==> src/rtl/alu_decode_stage.sv <==
// alu_decode_stage: MIPS-subset decoder feeding an ALU through one valid/ready register stage.
// Rev 1.0 -- initial release.
`default_nettype none

module alu_decode_stage #(
  parameter int CNT_W = 8
) (
  input  logic             clk,
  input  logic             rst_n,
  input  logic             in_valid,
  output logic             in_ready,
  input  logic [31:0]      instr,
  input  logic [31:0]      rs_data,
  input  logic [31:0]      rt_data,
  input  logic             flush,
  output logic             out_valid,
  input  logic             out_ready,
  output logic [31:0]      X,
  output logic [31:0]      Y,
  output logic [2:0]       ALUctr,
  output logic [4:0]       wr_reg,
  output logic             wr_en,
  output logic             ill_instr,
  output logic [CNT_W-1:0] ill_count
);

  localparam logic [5:0] c_OP_RTYPE = 6'h00;
  localparam logic [5:0] c_OP_ADDI  = 6'h08;
  localparam logic [5:0] c_OP_ADDIU = 6'h09;
  localparam logic [5:0] c_OP_SLTI  = 6'h0A;
  localparam logic [5:0] c_OP_SLTIU = 6'h0B;
  localparam logic [5:0] c_OP_ORI   = 6'h0D;
  localparam logic [5:0] c_OP_LUI   = 6'h0F;

  localparam logic [5:0] c_FN_ADD   = 6'h20;
  localparam logic [5:0] c_FN_ADDU  = 6'h21;
  localparam logic [5:0] c_FN_SUB   = 6'h22;
  localparam logic [5:0] c_FN_SUBU  = 6'h23;
  localparam logic [5:0] c_FN_OR    = 6'h25;
  localparam logic [5:0] c_FN_SLT   = 6'h2A;
  localparam logic [5:0] c_FN_SLTU  = 6'h2B;

  localparam logic [CNT_W-1:0] c_CNT_MAX = '1;

  logic             out_valid_q, out_valid_d;
  logic [31:0]      x_q, x_d;
  logic [31:0]      y_q, y_d;
  logic [2:0]       ctr_q, ctr_d;
  logic [4:0]       wr_reg_q, wr_reg_d;
  logic             wr_en_q, wr_en_d;
  logic             ill_q, ill_d;
  logic [CNT_W-1:0] cnt_q, cnt_d;

  logic        w_accept;
  logic        w_nop;
  logic        w_legal;
  logic [5:0]  w_opcode;
  logic [5:0]  w_funct;
  logic [15:0] w_imm;
  logic [31:0] w_x, w_y;
  logic [2:0]  w_ctr;
  logic [4:0]  w_wr;
  logic        w_wr_en;

  assign w_opcode = instr[31:26];
  assign w_funct  = instr[5:0];
  assign w_imm    = instr[15:0];
  assign w_nop    = (instr == 32'h0);

  assign in_ready = ~out_valid_q | out_ready;
  assign w_accept = in_valid & in_ready & ~flush;

  always_comb begin
    w_x     = rs_data;
    w_y     = {{16{w_imm[15]}}, w_imm};
    w_ctr   = 3'b000;
    w_wr    = instr[20:16];
    w_legal = 1'b1;
    if (w_nop) begin
      w_x  = 32'h0;
      w_y  = 32'h0;
      w_wr = 5'd0;
    end else begin
      unique case (w_opcode)
        c_OP_RTYPE: begin
          w_y  = rt_data;
          w_wr = instr[15:11];
          unique case (w_funct)
            c_FN_ADDU: w_ctr = 3'b000;
            c_FN_ADD:  w_ctr = 3'b001;
            c_FN_SUBU: w_ctr = 3'b100;
            c_FN_SUB:  w_ctr = 3'b101;
            c_FN_OR:   w_ctr = 3'b010;
            c_FN_SLT:  w_ctr = 3'b111;
            c_FN_SLTU: w_ctr = 3'b110;
            default:   w_legal = 1'b0;
          endcase
        end
        c_OP_ADDIU: w_ctr = 3'b000;
        c_OP_ADDI:  w_ctr = 3'b001;
        c_OP_SLTI:  w_ctr = 3'b111;
        c_OP_SLTIU: w_ctr = 3'b110;
        c_OP_ORI: begin
          w_ctr = 3'b010;
          w_y   = {16'h0, w_imm};
        end
        c_OP_LUI: begin
          w_ctr = 3'b010;
          w_x   = 32'h0;
          w_y   = {w_imm, 16'h0};
        end
        default: w_legal = 1'b0;
      endcase
    end
    // Illegal words still travel down the pipe, but as an inert no-write bubble.
    if (!w_legal) begin
      w_x   = 32'h0;
      w_y   = 32'h0;
      w_ctr = 3'b000;
      w_wr  = 5'd0;
    end
  end

  assign w_wr_en = w_legal & ~w_nop & (w_wr != 5'd0);

  always_comb begin
    out_valid_d = out_valid_q;
    x_d         = x_q;
    y_d         = y_q;
    ctr_d       = ctr_q;
    wr_reg_d    = wr_reg_q;
    wr_en_d     = wr_en_q;
    ill_d       = ill_q;
    cnt_d       = cnt_q;
    if (flush) begin
      out_valid_d = 1'b0;
    end else if (w_accept) begin
      out_valid_d = 1'b1;
      x_d         = w_x;
      y_d         = w_y;
      ctr_d       = w_ctr;
      wr_reg_d    = w_wr;
      wr_en_d     = w_wr_en;
      ill_d       = ~w_legal;
      if (!w_legal && cnt_q != c_CNT_MAX) begin
        cnt_d = cnt_q + 1'b1;
      end
    end else if (out_ready) begin
      out_valid_d = 1'b0;
    end
  end

  always_ff @(posedge clk or negedge rst_n) begin
    if (!rst_n) begin
      out_valid_q <= 1'b0;
      x_q         <= 32'h0;
      y_q         <= 32'h0;
      ctr_q       <= 3'b000;
      wr_reg_q    <= 5'd0;
      wr_en_q     <= 1'b0;
      ill_q       <= 1'b0;
      cnt_q       <= '0;
    end else begin
      out_valid_q <= out_valid_d;
      x_q         <= x_d;
      y_q         <= y_d;
      ctr_q       <= ctr_d;
      wr_reg_q    <= wr_reg_d;
      wr_en_q     <= wr_en_d;
      ill_q       <= ill_d;
      cnt_q       <= cnt_d;
    end
  end

  assign out_valid = out_valid_q;
  assign X         = x_q;
  assign Y         = y_q;
  assign ALUctr    = ctr_q;
  assign wr_reg    = wr_reg_q;
  assign wr_en     = wr_en_q;
  assign ill_instr = ill_q;
  assign ill_count = cnt_q;

endmodule

`default_nettype wire

==> config.mk <==
export PLATFORM = asap7
export DESIGN_NAME = alu_decode_stage
export DESIGN_NICKNAME = d
export VERILOG_FILES = /design/src/rtl/alu_decode_stage.sv
export SDC_FILE = /design/constraint.sdc
export NUM_CORES = 1
export LEC_CHECK = 0
export ABC_AREA = 1
export BUFFER_PORTS_ARGS = -buffer_cell BUFx2_ASAP7_75t_R
export CAP_MARGIN = 20
export CORE_MARGIN = 1.5
export CORE_UTILIZATION = 53
export CORNER = BC
export CTS_BUF_LIST = BUFx8_ASAP7_75t_R BUFx16f_ASAP7_75t_R
export CTS_CLUSTER_DIAMETER = 10
export DETAILED_ROUTE_END_ITERATION = 6
export GPL_TIMING_DRIVEN = 0
export PLACE_DENSITY = 0.94
export RECOVER_POWER = 25
export REMOVE_ABC_BUFFERS = 1
export SLEW_MARGIN = 40
export SYNTH_ARGS = -nofsm -noshare
export SYNTH_HDL_FRONTEND = slang
export SYNTH_SLANG_ARGS = --single-unit
export TNS_END_PERCENT = 20
==> constraint.sdc <==
# times in ps, capacitances in fF
create_clock -name clk -period 200 [get_ports clk]
set_input_delay 30 -clock clk [delete_from_list [all_inputs] [get_ports clk]]
set_output_delay 30 -clock clk [all_outputs]
set_load 5 [all_outputs]
==> impl_metrics.yaml <==
power:
  vdd_drop_max_mv: 5.82
  power_leakage_nw: 49.8
  cellPowerDensity_nw_per_um2: 14300
worst_setup_path:
  worst_path_max_delay_cell: "DFFASRHQNx1_ASAP7_75t_R"
  path_cells: "NOR2x2, NOR2x2, BUFx4f, OAI21x1, NOR2x2, NAND3x1, NAND2x1"
  cp_data_required_time_ps: 227
  critical_path_fanouts_max: 16
  element_type_at_the_critical_path_end: "register"
  buffers_plus_inverters_on_the_worst_setup_path: 1
  cp_slowest_stage_delay_ps: 50
  worst_path_most_repeated_cell: "NOR2x2_ASAP7_75t_R"
  worstSetupPathType: "reg -> reg"
  critical_path.top_delay_family: "simple AND/OR/NAND/NOR gates"
  worst_setup_path_start_kind: "register"
  arrival_ps: 220
sta:
  finalSetupViolations: 0
  timing.clock.skew_ps: 3.31
  hold_violations: 0
  max_transition_viols_final: 0
  worst_path_setup_slack_after_routing_ps: 7.14
  tightest_slew_ps: 146
  finalCriticalPeriod_ps: 193
  grt_setup_unrepaired: "no"
  maxClockFrequency_mhz: 5190
  slew_headroom_pct: 54.4
  layout_worst_path_cycle_share_pct: 96.4
die:
  die-width_um: 14.8
  floorplan.initialDensity_pct: 54.1
  floorplan.core_area_um2: 137
  io-pin-count: 185
  die_h_um: 14.8
  fp.dieArea_um2: 220
  row_count: 43
cts:
  cts_num_sinks: 83
  cts_buffer_depth: 2
  count_of_h_tree_levels_built_during_cts: 3
  cts_made_buffers: 9
  clock-root-buffer: "BUFx8_ASAP7_75t_R"
  tritoncts: "done"
  clock_transition_at_path_regs_ps: 15
  insertion_delay_ps: 42
run_status:
  status: "complete, no violations"
placement:
  place.detailed.hpwl_mm: 1.39
  dp_worst_setup_slack_ps: -136
  gpl.final_weighted_congestion: 0.571
  placedCellCount: 851
  placement.cell_area_um2: 91.9
  place.port_buffers: 184
layout:
  post_layout_instance_count_excluding_filler_cells: 888
  final_core_utilization_pct: 70.7
  num-fill-cells: 700
  layout_overhead_on_the_synthesized_area_pct: 30.5
  final_common_cell: "BUFx2_ASAP7_75t_R"
  area.sequential_um2: 31.5
  finish.net_count: 899
  final_layout_size_suffix_gt1_share_pct: 39.8
  antenna_cells: 0
  total_area_of_multi_input_combinational_cells_um2: 35.5
  finalInstanceArea_um2: 96.6
  top_library_cells_by_usage_in_the_layout_fill_and_taps_aside: "BUFx2_ASAP7_75t_R (186), INVx1_ASAP7_75t_R (97), DFFASRHQNx1_ASAP7_75t_R (83), TIEHIx1_ASAP7_75t_R (83), NAND2x1_ASAP7_75t_R (45)"
global_route:
  grt.overflow.total: 0
  via_count_of_the_first_global_routing_pass: 5547
  grt_max_degree: 33
  grt_first_pass_wirelength_mm: 2.86
  track_usage_pct: 10.5
synthesis:
  yosysWarnings: 1
  syn_area_per_cell_um2: 0.141
  synth_largest_type_area_fraction_pct: 42.5
  synth_seq_cells: 83
  synth_cell_type_count: 35
  syn_area_um2: 74.0
  synthTopCellsByArea: "DFFASRHQNx1_ASAP7_75t_R (43%), INVx1_ASAP7_75t_R (5.9%), NAND2x1_ASAP7_75t_R (5.3%)"
  postSynthCellCount: 525
  synth_seq_area_share_pct: 42.5
  synthDominantAreaCellType: "DFFASRHQNx1_ASAP7_75t_R"
detailed_routing:
  drt_pre_antenna_iters: 4
  route.final.wire_length_mm: 1.96
  via_per_inst: 6.76
  final_antenna_net_count: 0
  routed_wire_length_per_instance_um: 2.21
  post-route-drc-count: 0
  drt-initial-drc-count: 149
  via_count: 6005
flow_run:
  number_of_max_capacitance_violations_reported: 0
min_path:
  min-delay-path-class: "in -> reg"
layer usage:
layer	wire (µm)	track usage, %	share of wire (%)	up-vias
M1	-	-	-	2174
M2	580	21.8	30	3160
M3	885	19.8	45	550
M4	372	6.55	19	121
M5	125	3.84	6.4	0
M6	0	0	0	0
M7	0	0	0	-
cell usage after synthesis:
cell type / instances
INVx1_ASAP7_75t_R: 99
AOI22x1_ASAP7_75t_R: 18
AO22x1_ASAP7_75t_R: 17
XOR2x2_ASAP7_75t_R: 6
INVx3_ASAP7_75t_R: 1
OR3x1_ASAP7_75t_R: 1
AOI21x1_ASAP7_75t_R: 9
BUFx12f_ASAP7_75t_R: 2
NOR2x1_ASAP7_75t_R: 37
BUFx2_ASAP7_75t_R: 20
NOR2x2_ASAP7_75t_R: 8
NAND2x2_ASAP7_75t_R: 11
AOI211x1_ASAP7_75t_R: 1
AND3x1_ASAP7_75t_R: 10
NAND3x1_ASAP7_75t_R: 9
AND4x1_ASAP7_75t_R: 1
BUFx3_ASAP7_75t_R: 1
OA22x2_ASAP7_75t_R: 2
AND2x2_ASAP7_75t_R: 39
AO32x1_ASAP7_75t_R: 15
AO21x1_ASAP7_75t_R: 13
NAND2x1_ASAP7_75t_R: 45
TIEHIx1_ASAP7_75t_R: 1
OAI21x1_ASAP7_75t_R: 29
OA21x2_ASAP7_75t_R: 3
BUFx6f_ASAP7_75t_R: 6
BUFx4f_ASAP7_75t_R: 1
INVx2_ASAP7_75t_R: 1
AO22x2_ASAP7_75t_R: 15
OR4x1_ASAP7_75t_R: 2
DFFASRHQNx1_ASAP7_75t_R: 83
OAI22x1_ASAP7_75t_R: 16
OR2x2_ASAP7_75t_R: 1
NAND3x2_ASAP7_75t_R: 1
BUFx4_ASAP7_75t_R: 1
power breakdown:
part	internal, mW	switching, mW	total (mW)
Clock	0.220	0.239	0.459
Sequential	0.442	0.0234	0.465
Combinational	0.181	0.274	0.455
final cells by class:
| class | count | share of cell area, % |
|---|---|---|
| repair inverters | 1 | 0.0906 |
| flip-flops and latches | 83 | 32.6 |
| repair buffers | 206 | 17.1 |
| tie cells | 83 | 3.76 |
| well taps | 86 | 2.60 |
| clock inverters | 6 | 0.710 |
| inverters | 101 | 4.74 |
| clock buffers | 9 | 1.63 |
| multi-input cells | 313 | 36.8 |
per-stage QoR:
stage	TNS, ps	hold slack [ps]	power (mW)
floorplan	-21013	13.1	0.761
global placement	-29510	39.3	0.901
detailed placement	-8339	35.7	0.912
CTS	-24.5	0.495	1.37
global route	0	1.12	1.42
finish	0	1.66	1.38
logic make-up after synthesis:
logic type | synth area share [%]
other cells | 0.0591
buf+inv | 10.3
simple gates | 22.2
compound gates | 23.6
xor+xnor | 1.30
flops | 42.5
final timing paths:
path | end | cells after the start | startpoint | slack (ps)
min in group asynchronous | Y[23] | 2 | rst_n | 7
max in group asynchronous | ill_count[7] | 4 | rst_n | 71
setup reg to reg | ill_count[0] | 7 | out_valid | 7
setup / recovery | ill_count[0] | 7 | out_valid | 7
hold / removal | Y[7] | 3 | instr[7] | 2
hold reg to reg | wr_reg[3] | 1 | wr_reg[3] | 39
repair_timing:
| item | in CTS | in global routing |
|---|---|---|
| resized for setup | 9 | 6 |
| pin swaps | 3 | 3 |
| setup buffers | 8 | 7 |
| endpoints found under the hold margin | 23 | 1 |
| hold buffers | 1 | 1 |
| gates cloned | 5 | 1 |
| endpoints found under the setup margin | 77 | 53 |
worst min-delay path: cells and delay by family:
family                 cells  cell delay [ps]
AO/OA/AOI/OAI              2               14
buffers and inverters      1               13
Note: power is estimated with default switching activity, not from simulation.
